`src/rtl/dro_array_ticked.sv`:
```
// Tick-clocked bank of RSFQ destructive-readout cells: stores one pulse per channel, releases it on a shared clock pulse.
// Hold/setup windows are measured in ticks; violating channels read out VIOL_MODE and are counted.
module dro_array_ticked #(
  parameter int WIDTH     = 4,
  parameter int T_HOLD    = 2,
  parameter int T_SETUP   = 3,
  parameter int DELAY     = 4,
  parameter int PULSE_W   = 2,
  parameter int VIOL_MODE = 0,
  parameter int CNT_W     = 8
) (
  input  logic             clk,
  input  logic             rst,
  input  logic [WIDTH-1:0] d_pulse,
  input  logic             clk_pulse,
  output logic [WIDTH-1:0] out_pulse,
  output logic [WIDTH-1:0] viol,
  output logic [CNT_W-1:0] viol_count
);

  localparam logic [1:0] ST_EMPTY = 2'd0;
  localparam logic [1:0] ST_SET   = 2'd1;
  localparam logic [1:0] ST_UNK   = 2'd2;

  localparam int HC_W  = $clog2(T_HOLD + 2);
  localparam int AGE_W = $clog2(T_SETUP + 2);
  localparam int DEPTH = DELAY + PULSE_W - 1;
  localparam int SR_N  = (DEPTH > 1) ? DEPTH - 1 : 1;
  localparam int SUM_W = $clog2(WIDTH + 1);
  localparam int ACC_W = CNT_W + SUM_W;

  localparam logic [HC_W-1:0]  HOLD_MAX = HC_W'(T_HOLD);
  localparam logic [HC_W-1:0]  HOLD_CLK = HC_W'((T_HOLD > 0) ? 1 : 0);
  localparam logic             HOLD_ON  = (T_HOLD > 0);
  localparam logic [AGE_W-1:0] AGE_MAX  = AGE_W'(T_SETUP);
  localparam logic [CNT_W-1:0] CNT_MAX  = {CNT_W{1'b1}};
  localparam logic             UNK_VAL  = (VIOL_MODE != 0);

  logic [WIDTH-1:0][1:0]       state_q, state_d;
  logic [WIDTH-1:0][AGE_W-1:0] age_q, age_d;
  logic [HC_W-1:0]             hold_cnt_q, hold_cnt_d;
  logic [SR_N-1:0][WIDTH-1:0]  sr_q, sr_d;
  logic [WIDTH-1:0]            out_q, out_d;
  logic [WIDTH-1:0]            viol_q, viol_d;
  logic [CNT_W-1:0]            cnt_q, cnt_d;

  logic [WIDTH-1:0]            rd_val;
  logic [WIDTH-1:0]            hold_v;
  logic [WIDTH-1:0]            setup_v;
  logic                        hold_short;
  logic [1:0]                  base_st;
  logic [DEPTH-1:0][WIDTH-1:0] line;
  logic [SUM_W-1:0]            viol_sum;
  logic [ACC_W-1:0]            acc;

  // Cell state, age and hold-window tracking.
  always_comb begin
    state_d    = state_q;
    age_d      = age_q;
    rd_val     = '0;
    hold_v     = '0;
    setup_v    = '0;
    base_st    = ST_EMPTY;
    // A d pulse in the same tick as the clock sits at distance zero from it.
    hold_short = clk_pulse ? HOLD_ON : (hold_cnt_q < HOLD_MAX);
    if (clk_pulse) begin
      hold_cnt_d = HOLD_CLK;
    end else if (hold_cnt_q == HOLD_MAX) begin
      hold_cnt_d = hold_cnt_q;
    end else begin
      hold_cnt_d = hold_cnt_q + HC_W'(1);
    end

    for (int i = 0; i < WIDTH; i++) begin
      setup_v[i] = clk_pulse && (state_q[i] == ST_SET) && (age_q[i] < AGE_MAX);
      if (clk_pulse) begin
        if (state_q[i] == ST_SET && !setup_v[i]) begin
          rd_val[i] = 1'b1;
        end else if (state_q[i] == ST_UNK || setup_v[i]) begin
          rd_val[i] = UNK_VAL;
        end
      end

      base_st = clk_pulse ? ST_EMPTY : state_q[i];
      if (d_pulse[i]) begin
        hold_v[i] = hold_short;
        age_d[i]  = AGE_W'(1);
        if (hold_short) begin
          state_d[i] = ST_UNK;
        end else if (base_st == ST_EMPTY) begin
          state_d[i] = ST_SET;
        end else begin
          state_d[i] = base_st;
        end
      end else begin
        state_d[i] = base_st;
        age_d[i]   = (age_q[i] == AGE_MAX) ? age_q[i] : age_q[i] + AGE_W'(1);
      end
    end
  end

  // Violation flags and saturating counter.
  always_comb begin
    viol_d   = hold_v | setup_v;
    viol_sum = '0;
    for (int i = 0; i < WIDTH; i++) begin
      viol_sum = viol_sum + SUM_W'(viol_d[i]);
    end
    acc   = ACC_W'(cnt_q) + ACC_W'(viol_sum);
    cnt_d = (acc > ACC_W'(CNT_MAX)) ? CNT_MAX : acc[CNT_W-1:0];
  end

  // line[k] is the readout vector from k ticks ago; out_q adds the final tick of delay.
  always_comb begin
    line[0] = rd_val;
    for (int k = 1; k < DEPTH; k++) begin
      line[k] = sr_q[k-1];
    end
    sr_d = sr_q;
    for (int k = 0; k < SR_N; k++) begin
      sr_d[k] = line[k];
    end
    out_d = '0;
    for (int k = DELAY - 1; k < DEPTH; k++) begin
      out_d = out_d | line[k];
    end
  end

  always_ff @(posedge clk) begin
    if (rst) begin
      for (int i = 0; i < WIDTH; i++) begin
        state_q[i] <= ST_EMPTY;
        age_q[i]   <= AGE_MAX;
      end
      hold_cnt_q <= HOLD_MAX;
      sr_q       <= '0;
      out_q      <= '0;
      viol_q     <= '0;
      cnt_q      <= '0;
    end else begin
      state_q    <= state_d;
      age_q      <= age_d;
      hold_cnt_q <= hold_cnt_d;
      sr_q       <= sr_d;
      out_q      <= out_d;
      viol_q     <= viol_d;
      cnt_q      <= cnt_d;
    end
  end

  assign out_pulse  = out_q;
  assign viol       = viol_q;
  assign viol_count = cnt_q;

endmodule

```
`config.mk`:
```
export PLATFORM = ihp-sg13g2
export DESIGN_NAME = dro_array_ticked
export DESIGN_NICKNAME = d
export VERILOG_FILES = /design/src/rtl/dro_array_ticked.sv
export SDC_FILE = /design/constraint.sdc
export NUM_CORES = 1
export LEC_CHECK = 0
export BUFFER_PORTS_ARGS = -buffer_cell sg13g2_buf_2
export CORE_MARGIN = 22
export CORE_UTILIZATION = 45
export CTS_BUF_LIST = sg13g2_buf_2 sg13g2_buf_4 sg13g2_buf_8
export CTS_CLUSTER_DIAMETER = 60
export CTS_CLUSTER_SIZE = 6
export DETAILED_ROUTE_END_ITERATION = 10
export GPL_TIMING_DRIVEN = 0
export HOLD_SLACK_MARGIN = 0.1
export PLACE_DENSITY = 0.62
export SYNTH_ARGS = -nofsm -noshare
export SYNTH_HDL_FRONTEND = slang
export SYNTH_SLANG_ARGS = --single-unit
```
`constraint.sdc`:
```
create_clock -name clk -period 2.6 [get_ports clk]
set_clock_uncertainty 0.2 [all_clocks]
set_input_delay 0.52 -clock clk [delete_from_list [all_inputs] [get_ports clk]]
set_output_delay 0.52 -clock clk [all_outputs]
set_load 0.005 [all_outputs]
```
### After elaboration in Yosys (flattened, before gate mapping)

Cells that the tools add are included.

| storage, ports and cells | value |
|---|---|
| register bits | 54 |
| bits in latches | 0 |
| RAM bits | 0 |
| ROM bits | 0 |
| output and inout bits | 16 |
| memories kept | 0 |

| operators by class | value |
|---|---|
| add/subtract/negate cells | 9 |
| multiply operators | 0 |
| div/mod/pow operators | 0 |
| $lt $le $gt $ge | 6 |
| eq/ne operators | 14 |
| shifts and indexed selects | 0 |
| multiplexer cells | 36 |
| bitwise logic cells | 3 |
| reduce and logical (&&, ||, !) cells | 25 |

Operator list:

| kind | number |
|---|---|
| $mux 2 | 26 |
| $add 3x1->3 const B | 4 |
| $eq 3x2->1 const B | 4 |
| $logic_and 1x1->1 | 12 |
| $lt 3x2->1 const B | 4 |
| $ne 2x2->1 const B | 5 |
| $reduce_or 2->1 | 5 |
| $add 8x3->9 | 1 |
| $gt 9x8->1 const B | 1 |
| $mux 1 | 9 |
| $eq 2x1->1 const B | 4 |
| $logic_not 2->1 | 4 |
| $mux 8 | 1 |
| $or 4x4->4 | 2 |
| $logic_not 1->1 | 4 |
| $add 2x1->3 | 1 |
| $add 3x1->3 | 1 |
| $add 1x1->2 | 1 |
| $add 2x1->2 const B | 1 |
| $eq 2x2->1 const B | 1 |
| $lt 2x2->1 const B | 1 |
| $not 1->1 | 1 |

### Logic depth before layout (Yosys ltp)

Gate-level depths: netlist (run 1).

| depth | value |
|---|---|
| depth after elaboration | 10 |
| mapped depth | 10 |
| depth with buffers taken out | 8 |

### Least setup slack after synthesis (run 1)

Ideal clock, no wire load.

| path | value |
|---|---|
| path type | input to register |
| from | in clk_pulse |
| to | reg cnt_q[6] (netlist: viol_count[6]) |
| arrival time | 1.676 ns |
| required time | 2.262 ns |
| setup slack | 0.586 ns |
| stages | 10 |
| buffers on the path | 2 |
| cell sequence | buf_8 -> nand2b_1 -> nand2_1 -> a22oi_1 -> nand3_1 -> a221oi_1 -> and2_2 -> buf_8 -> nand3_1 -> a221oi_1 |

| on the way | value |
|---|---|
| cells in the longest elaborated chain, start to end | 9 |

Ends and longest elaborated chain:

| item | RTL line | text |
|---|---|---|
| start: declaration | 15 | `input logic clk_pulse,` |
| $mux 1 or $logic_and 1x1->1 (tied branches) | 65, 75 |  |
| $mux 1 or $logic_and 1x1->1 (tied branches) | 85, 75 |  |
| $or 4x4->4 (*) | 104 | `viol_d = hold_v \| setup_v;` |
| $add 1x1->2 | 107 | `viol_sum = viol_sum + SUM_W'(viol_d[i]);` |
| $add 2x1->3 | 107 |  |
| $add 3x1->3 (*) | 107 |  |
| $add 8x3->9 (*) | 109 | `acc = ACC_W'(cnt_q) + ACC_W'(viol_sum);` |
| $gt 9x8->1 | 110 | `cnt_d = (acc > ACC_W'(CNT_MAX)) ? CNT_MAX : acc[CNT_W-1:0];` |
| $mux 8 (*) | 110 |  |
| end signal: assignment | 147 | `cnt_q <= cnt_d;` |
| end: declaration | 45 | `logic [CNT_W-1:0] cnt_q, cnt_d;` |

Every way passes the cells marked *; elsewhere a longest branch is shown, timed or not.
A chain may end at the register's enable or synchronous reset.

### Final worst setup path (run 1)

| path | value |
|---|---|
| from | reg age_q[7] (netlist name) |
| to | reg cnt_q[0] (netlist: viol_count[0]) |

| on the way | value |
|---|---|
| cells in the longest elaborated chain, start to end | 8 |

Ends and longest elaborated chain:

| item | RTL line | text |
|---|---|---|
| start: declaration | 40 | `logic [WIDTH-1:0][AGE_W-1:0] age_q, age_d;` |
| start signal: assignment | 142 | `age_q <= age_d;` |
| $lt 3x2->1 (*) | 75 | `setup_v[i] = clk_pulse && (state_q[i] == ST_SET) && (age_q[i] < AGE_MAX);` |
| $logic_and 1x1->1 (*) | 75 |  |
| $or 4x4->4 (*) | 104 |  |
| $add 2x1->3 (*) | 107 |  |
| $add 3x1->3 (*) | 107 |  |
| $add 8x3->9 (*) | 109 |  |
| $gt 9x8->1 | 110 |  |
| $mux 8 (*) | 110 |  |

Marks and branches as above.

==> results of run 1 <==
## critical path, cell delays in order (launching register included)
cell and delay, ns:
sg13g2_dfrbpq_1 0.22, sg13g2_a21oi_1 0.13, sg13g2_nand4_1 0.27, sg13g2_a22oi_1 0.25, sg13g2_nand3_1 0.16, sg13g2_a221oi_1 0.17, sg13g2_and2_2 0.16, sg13g2_buf_8 0.08
sg13g2_buf_1 0.15, sg13g2_nand4_1 0.19, sg13g2_a21oi_1 0.11
## through the flow
step / hold WS (ns) / util (%)
after floorplan: 0.0464 / -
after global placement: 0.0482 / 52.8
after detailed placement: 0.0489 / 53.3
after CTS: 0.102 / 57.9
after global routing: 0.119 / 57.9
final: 0.0931 / 57.9
## sequential cells by signal (all words and copies together) (netlist names)
register    flops
out_pulse       4
viol            4
age_q          12
hold_cnt_q      2
line           16
state_q         8
viol_count      8
## power breakdown
| part | internal, mW | total (mW) | switching (mW) |
|---|---|---|---|
| combinational | 0.0687 | 0.148 | 0.0797 |
| sequential | 1.15 | 1.17 | 0.0198 |
| clock | 0.130 | 0.298 | 0.168 |
## placed cells by master, fill, tap and decap left out
master,n
sg13g2_dfrbpq_1,54
sg13g2_tiehi,54
sg13g2_a21oi_1,24
sg13g2_buf_2,21
sg13g2_nor2_1,18
sg13g2_nand2_1,17
sg13g2_nor2b_1,17
sg13g2_dlygate4sd3_1,17
sg13g2_inv_1,16
sg13g2_nand3_1,15
sg13g2_buf_1,12
sg13g2_o21ai_1,11
sg13g2_nand4_1,11
sg13g2_nand2b_1,9
sg13g2_buf_4,9
sg13g2_nor4_1,7
sg13g2_xnor2_1,5
sg13g2_and4_1,4
sg13g2_a221oi_1,4
sg13g2_buf_8,3
sg13g2_and2_1,3
sg13g2_and3_1,2
sg13g2_nor3_1,2
sg13g2_a21oi_2,1
sg13g2_a22oi_1,1
sg13g2_and2_2,1
sg13g2_xor2_1,1
## final timing paths
path                                             from                  endpoint  slack [ns]
worst max-delay path            age_q[7]$_SDFFE_PP1P_  viol_count[0]$_SDFF_PP0_        0.39
worst min-delay path            state_q[3]$_SDFF_PP0_        line[5]$_SDFF_PP0_        0.09
worst max register to register  age_q[7]$_SDFFE_PP1P_  viol_count[0]$_SDFF_PP0_        0.39
worst min register to register  state_q[3]$_SDFF_PP0_        line[5]$_SDFF_PP0_        0.09
## layer usage
layer | part of all wire (%) | global-route usage (%)
Metal5 | 0 | 0
Metal2 | 60 | 13.6
Metal4 | 0.53 | 0
Metal3 | 40 | 7.15
## area by class of cell
type / instances / area (µm²) / area share [%]
repair buffers: 45 / 519 / 9.73
plain buffers: 8 / 107 / 2.01
clock buffers: 9 / 131 / 2.45
tie cells: 54 / 392 / 7.35
clock inverters: 2 / 10.9 / 0.204
multi-input cells: 153 / 1450 / 27.2
flip-flops and latches: 54 / 2650 / 49.6
inverters: 14 / 76.2 / 1.43
## kinds of logic (layout without fill, tap and decap cells)
| group | count (synthesis) | in the layout |
|---|---|---|
| buffers and inverters | 22 | 78 |
| AND/OR/NAND/NOR | 106 | 106 |
| AO/OA/AOI/OAI | 41 | 41 |
| flip-flops | 54 | 54 |
| other | 1 | 54 |
| XOR/XNOR | 6 | 6 |
==> report_table.html, run 1 <==
<table>
<tr><th>Metric</th><th>Value</th></tr>
<tr><th colspan="2">Power</th></tr>
<tr><td>Maximum VDD drop</td><td>around 0.0024 V</td></tr>
<tr><td>P per Cell Area</td><td>303 nW/µm²</td></tr>
<tr><td>P_leak</td><td>266 nW</td></tr>
<tr><td>Total power of the final layout</td><td>1.62 mW</td></tr>
<tr><th colspan="2">Floorplanning</th></tr>
<tr><td>Core region area</td><td>9210 µm²</td></tr>
<tr><td>Number of well taps</td><td>0</td></tr>
<tr><td>Chip width</td><td>142 µm</td></tr>
<tr><td>Number of top-level pins</td><td>23</td></tr>
<tr><td>Starting density of the core</td><td>46.5%</td></tr>
<tr><td>Die height</td><td>142 µm</td></tr>
<tr><td>Die outline area</td><td>roughly 20,000 µm²</td></tr>
<tr><td>FP Rows</td><td>25</td></tr>
<tr><th colspan="2">Yosys</th></tr>
<tr><td>Mux cell area share after synthesis</td><td>0%</td></tr>
<tr><td>Number of library cell types mapped by synthesis</td><td>24</td></tr>
<tr><td>Sequential cell area fraction in the yosys report</td><td>61.7%</td></tr>
<tr><td>Most frequently used cell type in the post-synthesis netlist</td><td>sg13g2_dfrbpq_1</td></tr>
<tr><td>Xor/xnor cell area share of the yosys netlist</td><td>2.03%</td></tr>
<tr><td>Yosys warns</td><td>1</td></tr>
<tr><td>Post-synthesis compound-gate area fraction</td><td>9.36%</td></tr>
<tr><td>Portion of synthesized cell area occupied by the leading cell type</td><td>61.7%</td></tr>
<tr><td>Number of flip-flops and latches in the synthesized netlist</td><td>54</td></tr>
<tr><td>Simple-Gate Fraction of Synth Area</td><td>between 20 and 25%</td></tr>
<tr><td>Cell type with the highest aggregate area in the netlist</td><td>sg13g2_dfrbpq_1</td></tr>
<tr><td>Most frequently used flop master after synthesis</td><td>sg13g2_dfrbpq_1</td></tr>
<tr><td>Top cell types by occurrence after synthesis</td><td>sg13g2_dfrbpq_1 (54), sg13g2_a21oi_1 (24), sg13g2_nor2_1 (18)</td></tr>
<tr><td>Top post-synthesis cells by area</td><td>sg13g2_dfrbpq_1 (62%), sg13g2_a21oi_1 (5.1%), sg13g2_nor2b_1 (3.6%)</td></tr>
<tr><td>Combinational family with the most area after synthesis</td><td>simple AND/OR/NAND/NOR gates</td></tr>
<tr><td>Avg Synthesized Cell Area</td><td>18.6 µm²</td></tr>
<tr><td>Synthesized cell area</td><td>4290 µm²</td></tr>
<tr><td>Syn Inst Count</td><td>230</td></tr>
<tr><th colspan="2">Global routing</th></tr>
<tr><td>Number of global-route vias before repair</td><td>1,819</td></tr>
<tr><td>Global-route wire length before repair</td><td>~11 mm</td></tr>
<tr><td>Initial antenna violation count</td><td>0</td></tr>
<tr><td>GR Overflow Total</td><td>0</td></tr>
<tr><td>Maximum number of pins on one net before global-route repair</td><td>9</td></tr>
<tr><td>GRT Util Overall</td><td>4.98%</td></tr>
<tr><th colspan="2">Layout</th></tr>
<tr><td>Number of non-filler instances in the completed layout</td><td>339</td></tr>
<tr><td>Number of inserted diodes</td><td>0</td></tr>
<tr><td>Relative area change from synthesis to final layout</td><td>24.4%</td></tr>
<tr><td>Final-stage net count</td><td>roughly 350</td></tr>
<tr><td>Final-layout fill cell count</td><td>approximately 510</td></tr>
<tr><td>Cell area after layout</td><td>5330 µm²</td></tr>
<tr><td>Proportion of layout cells with a drive suffix above 1</td><td>10.3%</td></tr>
<tr><th colspan="2">STA</th></tr>
<tr><td>Setup TNS Final</td><td>0 ns</td></tr>
<tr><td>Achievable clock frequency</td><td>453 MHz</td></tr>
<tr><td>Final number of max-transition violations</td><td>0</td></tr>
<tr><td>Pins over their fanout limit</td><td>0</td></tr>
<tr><td>Final period util</td><td>84.9%</td></tr>
<tr><td>Relative max-transition margin</td><td>87.9%</td></tr>
<tr><td>Unrepaired setup endpoints after global routing</td><td>no</td></tr>
<tr><td>Final period demand of the worst path</td><td>around 2.2 ns</td></tr>
<tr><td>Crit path setup slack, layout</td><td>just under 0.4 ns</td></tr>
<tr><td>Number of hold violations in the final report</td><td>0</td></tr>
<tr><td>Final setup violation count</td><td>0</td></tr>
<tr><td>Worst-margin pin slew</td><td>0.303 ns</td></tr>
<tr><th colspan="2">Placed design</th></tr>
<tr><td>Area after detailed placement</td><td>4910 µm²</td></tr>
<tr><td>Post-DP HPWL</td><td>5.04 mm</td></tr>
<tr><td>Routability Congestion</td><td>0.481</td></tr>
<tr><td>Placed cell count</td><td>311</td></tr>
<tr><td>Count of buffers from port buffering</td><td>21</td></tr>
<tr><td>Post-placement worst setup slack</td><td>0.190 ns</td></tr>
<tr><th colspan="2">Critical path</th></tr>
<tr><td>Length in cells of the worst reg-to-reg path</td><td>10</td></tr>
<tr><td>Crit path max fanout</td><td>8</td></tr>
<tr><td>CP startpoint kind</td><td>flop</td></tr>
<tr><td>Nature of the critical path endpoint</td><td>flop</td></tr>
<tr><td>Critical path required time</td><td>2.51 ns</td></tr>
<tr><td>Start-to-end type of the worst setup path</td><td>reg -&gt; reg</td></tr>
<tr><td>Worst Path Arrival</td><td>between 2 and 2.5 ns</td></tr>
<tr><th colspan="2">Detailed routing</th></tr>
<tr><td>Via/cell ratio</td><td>5.17</td></tr>
<tr><td>Starting DRC count in detailed routing</td><td>112</td></tr>
<tr><td>Metal4 wire length</td><td>36 µm</td></tr>
<tr><td>WL final</td><td>6.82 mm</td></tr>
<tr><td>Wire length on Metal3</td><td>2.70 mm</td></tr>
<tr><td>WL per Instance</td><td>~20 µm</td></tr>
<tr><td>Post-detailed-route count of antenna-violating nets</td><td>0</td></tr>
<tr><td>First-pass iteration count of the detailed router</td><td>4</td></tr>
<tr><td>Via total after detailed routing</td><td>1,752</td></tr>
<tr><td>Sum of routed wire segments on Metal2</td><td>4.09 mm</td></tr>
<tr><td>DRC violations left</td><td>0</td></tr>
<tr><th colspan="2">Worst hold path</th></tr>
<tr><td>Type of the tightest min-delay check</td><td>reg -&gt; reg</td></tr>
<tr><td>Worst hold path cell count</td><td>1</td></tr>
<tr><th colspan="2">Flow run</th></tr>
<tr><td>Total of max-cap violations</td><td>0</td></tr>
<tr><th colspan="2">Clocking</th></tr>
<tr><td>Post-CTS setup buffers</td><td>0</td></tr>
<tr><td>Number of cells upsized or downsized after cts</td><td>0</td></tr>
<tr><td>Clock latency reported for the late side of the worst-skew pair</td><td>0.24 ns</td></tr>
<tr><td>Number of hold buffers added after CTS</td><td>17</td></tr>
<tr><td>TritonCTS buffer count</td><td>9</td></tr>
<tr><td>Worst-case clock buffer depth</td><td>2</td></tr>
<tr><td>Clock transition at the registers of the reported paths</td><td>0.05 ns</td></tr>
<tr><td>Buffer cell driving the clock tree root</td><td>sg13g2_buf_4</td></tr>
<tr><td>Clock tree from TritonCTS</td><td>done</td></tr>
<tr><td>Deepest level of the CTS H-tree</td><td>3</td></tr>
<tr><td>TritonCTS sink count</td><td>54</td></tr>
<tr><th colspan="2">Status</th></tr>
<tr><td>Outcome</td><td>finished clean</td></tr>
</table>
(Power assumes the default switching activity.)
==> run 2, diff against run 1 <==
--- a/config.mk
+++ b/config.mk
@@ -5,6 +5,7 @@
 export SDC_FILE = /design/constraint.sdc
 export NUM_CORES = 1
 export LEC_CHECK = 0
+export ABC_AREA = 1
 export BUFFER_PORTS_ARGS = -buffer_cell sg13g2_buf_2
 export CORE_MARGIN = 22
 export CORE_UTILIZATION = 45
@@ -14,7 +15,7 @@
 export DETAILED_ROUTE_END_ITERATION = 10
 export GPL_TIMING_DRIVEN = 0
 export HOLD_SLACK_MARGIN = 0.1
-export PLACE_DENSITY = 0.62
+export PLACE_DENSITY = 0.63
 export SYNTH_ARGS = -nofsm -noshare
 export SYNTH_HDL_FRONTEND = slang
 export SYNTH_SLANG_ARGS = --single-unit
==> constraint.sdc (replaced) <==
create_clock -name clk -period 2.05 [get_ports clk]
set_clock_uncertainty 0.2 [all_clocks]
set_input_delay 0.41 -clock clk [delete_from_list [all_inputs] [get_ports clk]]
set_output_delay 0.41 -clock clk [all_outputs]
set_load 0.005 [all_outputs]
==> report_table.html, run 2 <==
<table>
<tr><th>Metric</th><th>Value</th></tr>
<tr><th colspan="2">Status</th></tr>
<tr><td>Outcome</td><td>finished clean</td></tr>
<tr><th colspan="2">STA</th></tr>
<tr><td>Number of hold violations in the final report</td><td>0</td></tr>
<tr><td>Final period util</td><td>95.0%</td></tr>
<tr><td>Final number of max-transition violations</td><td>0</td></tr>
<tr><td>Final setup violation count</td><td>0</td></tr>
<tr><td>Unrepaired setup endpoints after global routing</td><td>no</td></tr>
<tr><td>Final period demand of the worst path</td><td>slightly below 2 ns</td></tr>
<tr><td>Pins over their fanout limit</td><td>0</td></tr>
<tr><td>Achievable clock frequency</td><td>a little over 500 MHz</td></tr>
<tr><td>Relative max-transition margin</td><td>91.4%</td></tr>
<tr><td>Worst-margin pin slew</td><td>0.216 ns</td></tr>
<tr><th colspan="2">Yosys</th></tr>
<tr><td>Most frequently used flop master after synthesis</td><td>sg13g2_dfrbpq_1</td></tr>
<tr><td>Number of library cell types mapped by synthesis</td><td>26</td></tr>
<tr><td>Top post-synthesis cells by area</td><td>sg13g2_dfrbpq_1 (64%), sg13g2_inv_1 (3.7%), sg13g2_nand2_1 (3.7%)</td></tr>
<tr><td>Synthesized cell area</td><td>~4100 µm²</td></tr>
<tr><td>Most frequently used cell type in the post-synthesis netlist</td><td>sg13g2_dfrbpq_1</td></tr>
<tr><td>Number of flip-flops and latches in the synthesized netlist</td><td>54</td></tr>
<tr><td>Syn Inst Count</td><td>225</td></tr>
<tr><td>Yosys warns</td><td>1</td></tr>
<tr><td>Avg Synthesized Cell Area</td><td>about 18 µm²</td></tr>
<tr><td>Portion of synthesized cell area occupied by the leading cell type</td><td>63.9%</td></tr>
<tr><td>Sequential cell area fraction in the yosys report</td><td>63.9%</td></tr>
<tr><td>Top cell types by occurrence after synthesis</td><td>sg13g2_dfrbpq_1 (54), sg13g2_inv_1 (28), sg13g2_nand2_1 (21)</td></tr>
<tr><td>Cell type with the highest aggregate area in the netlist</td><td>sg13g2_dfrbpq_1</td></tr>
<tr><th colspan="2">Detailed routing</th></tr>
<tr><td>Wire length on Metal3</td><td>2.60 mm</td></tr>
<tr><td>DRC violations left</td><td>0</td></tr>
<tr><td>First-pass iteration count of the detailed router</td><td>4</td></tr>
<tr><td>Via/cell ratio</td><td>around 4.8</td></tr>
<tr><td>Via total after detailed routing</td><td>1,590</td></tr>
<tr><td>WL final</td><td>~6.3 mm</td></tr>
<tr><td>Max Used Layer</td><td>Metal4</td></tr>
<tr><td>WL per Instance</td><td>19.0 µm</td></tr>
<tr><td>Sum of routed wire segments on Metal2</td><td>3.63 mm</td></tr>
<tr><td>Post-detailed-route count of antenna-violating nets</td><td>0</td></tr>
<tr><td>Metal4 wire length</td><td>approximately 86 µm</td></tr>
<tr><td>Starting DRC count in detailed routing</td><td>90</td></tr>
<tr><th colspan="2">Global routing</th></tr>
<tr><td>GR Overflow Total</td><td>0</td></tr>
<tr><td>Number of global-route vias before repair</td><td>between 1,500 and 2,000</td></tr>
<tr><td>GRT Util Overall</td><td>~4.7%</td></tr>
<tr><td>Maximum number of pins on one net before global-route repair</td><td>9</td></tr>
<tr><td>Global-route wire length before repair</td><td>10.2 mm</td></tr>
<tr><td>Initial antenna violation count</td><td>0</td></tr>
<tr><th colspan="2">Critical path</th></tr>
<tr><td>Length in cells of the worst reg-to-reg path</td><td>16</td></tr>
<tr><td>Crit path cell chain</td><td>dlygate4sd3_1, buf_2, inv_1, nor2_1, nor2_1, inv_1, a21oi_2, nor2b_2, nor2b_2, nor2_2, nand3_1, nor2_2, nand2_2, nor2_2, nor2_1</td></tr>
<tr><td>Delay contributed by the slowest stage of the critical path</td><td>0.35 ns</td></tr>
<tr><td>Crit path max-delay cell type</td><td>sg13g2_dlygate4sd3_1</td></tr>
<tr><td>Beginning of the critical path</td><td>d_pulse[1]</td></tr>
<tr><td>Flop-to-flop setup slack</td><td>0.22 ns</td></tr>
<tr><td>Worst Path Arrival</td><td>1.87 ns</td></tr>
<tr><td>Crit path max fanout</td><td>3</td></tr>
<tr><td>Critical register-to-register path endpoint</td><td>viol_count[6]$_SDFF_PP0_</td></tr>
<tr><td>Critical path required time</td><td>1.97 ns</td></tr>
<tr><td>CP startpoint kind</td><td>input pin</td></tr>
<tr><td>Worst R2R Start</td><td>state_q[0]$_SDFF_PP0_</td></tr>
<tr><td>Nature of the critical path endpoint</td><td>flop</td></tr>
<tr><td>Start-to-end type of the worst setup path</td><td>in -&gt; reg</td></tr>
<tr><th colspan="2">Clocking</th></tr>
<tr><td>TritonCTS sink count</td><td>between 50 and 60</td></tr>
<tr><td>Deepest level of the CTS H-tree</td><td>3</td></tr>
<tr><td>TritonCTS buffer count</td><td>9</td></tr>
<tr><td>Clock latency reported for the late side of the worst-skew pair</td><td>approximately 0.23 ns</td></tr>
<tr><td>Buffer cell driving the clock tree root</td><td>sg13g2_buf_4</td></tr>
<tr><td>Clock tree from TritonCTS</td><td>done</td></tr>
<tr><td>Worst-case clock buffer depth</td><td>2</td></tr>
<tr><td>Clock transition at the registers of the reported paths</td><td>roughly 0.05 ns</td></tr>
<tr><th colspan="2">Layout</th></tr>
<tr><td>Leading cell types in the layout, fill and taps excluded</td><td>sg13g2_dfrbpq_1 (54), sg13g2_tiehi (54), sg13g2_inv_1 (30), sg13g2_buf_2 (24), sg13g2_nand2_1 (21)</td></tr>
<tr><td>Number of inserted diodes</td><td>0</td></tr>
<tr><td>Proportion of layout cells with a drive suffix above 1</td><td>15.3%</td></tr>
<tr><td>Number of flip-flops under the largest register name</td><td>16</td></tr>
<tr><td>Relative area change from synthesis to final layout</td><td>25.1%</td></tr>
<tr><td>Final-stage net count</td><td>340</td></tr>
<tr><td>Number of non-filler instances in the completed layout</td><td>333</td></tr>
<tr><td>Final-layout fill cell count</td><td>504</td></tr>
<tr><th colspan="2">Worst hold path</th></tr>
<tr><td>Worst hold path cell count</td><td>1</td></tr>
<tr><td>Startpoint of the tightest hold check path</td><td>age_q[9]$_SDFFE_PP1N_</td></tr>
<tr><td>Type of the tightest min-delay check</td><td>reg -&gt; reg</td></tr>
<tr><td>Worst Hold End</td><td>age_q[9]$_SDFFE_PP1N_</td></tr>
<tr><th colspan="2">Power</th></tr>
<tr><td>Total power of the final layout</td><td>2.04 mW</td></tr>
<tr><td>P per Cell Area</td><td>394 nW/µm²</td></tr>
<tr><td>Maximum VDD drop</td><td>about 0.0025 V</td></tr>
<tr><td>P_leak</td><td>263 nW</td></tr>
<tr><th colspan="2">Floorplanning</th></tr>
<tr><td>Number of top-level pins</td><td>23</td></tr>
<tr><td>Die height</td><td>140 µm</td></tr>
<tr><td>Chip width</td><td>140 µm</td></tr>
<tr><td>Die outline area</td><td>19,600 µm²</td></tr>
<tr><td>Number of well taps</td><td>0</td></tr>
<tr><td>Core region area</td><td>between 9000 and 10,000 µm²</td></tr>
<tr><td>FP Rows</td><td>25</td></tr>
<tr><td>Starting density of the core</td><td>45.9%</td></tr>
<tr><th colspan="2">Placed design</th></tr>
<tr><td>Routability Congestion</td><td>0.485</td></tr>
<tr><td>Placed cell count</td><td>306</td></tr>
<tr><td>Post-DP HPWL</td><td>4.79 mm</td></tr>
<tr><td>Count of buffers from port buffering</td><td>22</td></tr>
<tr><th colspan="2">Flow run</th></tr>
<tr><td>Total of max-cap violations</td><td>0</td></tr>
</table>
[run 2: changes by cell type after synthesis, moves of 7 or more]
cell	previous run	this run
sg13g2_inv_1	14	28
sg13g2_nor3_1	2	9
sg13g2_nand4_1	11	4
sg13g2_a21oi_1	24	16
sg13g2_nand3_1	15	8
[run 2: worst max-delay path, delay by kind of cell]
| family | cells | cell delay, ns |
|---|---|---|
| AND/OR/NAND/NOR | 10 | 0.82 |
| AO/OA/AOI/OAI | 1 | 0.09 |
| buffers and inverters | 4 | 0.57 |
[run 2: worst max-delay path by stage]
stage                                    end  slack (ns)
floorplan           viol_count[6]$_SDFF_PP0_        0.18
CTS                 viol_count[6]$_SDFF_PP0_        0.02
detailed placement  viol_count[1]$_SDFF_PP0_       -0.33
global route        viol_count[7]$_SDFF_PP0_        0.01
finish              viol_count[6]$_SDFF_PP0_        0.10
global placement    viol_count[0]$_SDFF_PP0_       -0.19
[run 2: per-stage QoR]
stage	hold WS [ns]	cell area, µm²	setup TNS, ns	setup WS [ns]	utilization, %
floorplan	0.0464	4530	0	0.184	-
global placement	0.0499	4730	-1.30	-0.191	52.4
detailed placement	0.0497	4770	-2.35	-0.334	52.8
CTS	0.102	5170	0	0.0192	57.3
global route	0.103	5180	0	0.0119	57.4
finish	0.0982	5180	0	0.103	57.4
[run 2: repair_timing]
| action | CTS | global route |
|---|---|---|
| setup endpoints to repair | 6 | 8 |
| resized for setup | 0 | 2 |
| endpoints found under the hold margin | 15 | 0 |
| cloned | 0 | 0 |
| pin swaps | 1 | 0 |
| setup buffers | 1 | 0 |
| hold buffers | 15 | 0 |
[run 2: power by group]
part,internal [mW],total [mW],switching [mW]
Combinational,0.0826,0.183,0.101
Sequential,1.46,1.48,0.0182
Clock,0.165,0.377,0.212
Total,1.71,2.04,0.331
[run 2: cell families (layout without fill, tap and decap cells)]
logic type,count (synthesis),after routing,share of synthesized area (%)
and+or+nand+nor,95,95,20.7
DFF,54,54,63.9
buffers and inverters,35,90,5.04
AOI/OAI and AO/OA,34,34,8.10
xor gates and xnor gates,6,6,2.10
other,1,54,0.175
[run 2: routing by layer]
metal   vias up  global-route usage (%)
Metal3       13                    6.97
Metal5        -                       0
Metal1      938                       -
Metal2      639                    12.6
Metal4        0                       0
[run 2: cell type report]
type                            count  area, µm²  area share, %
Timing Repair Buffer               44        504           9.73
Sequential cell                    54       2650           51.0
Multi-Input combinational cell    135       1290           24.9
Buffer                              6       45.4          0.875
Inverter                           29        163           3.15
Clock buffer                        9        131           2.52
Clock inverter                      2       10.9          0.210
Tie cell                           54        392           7.56
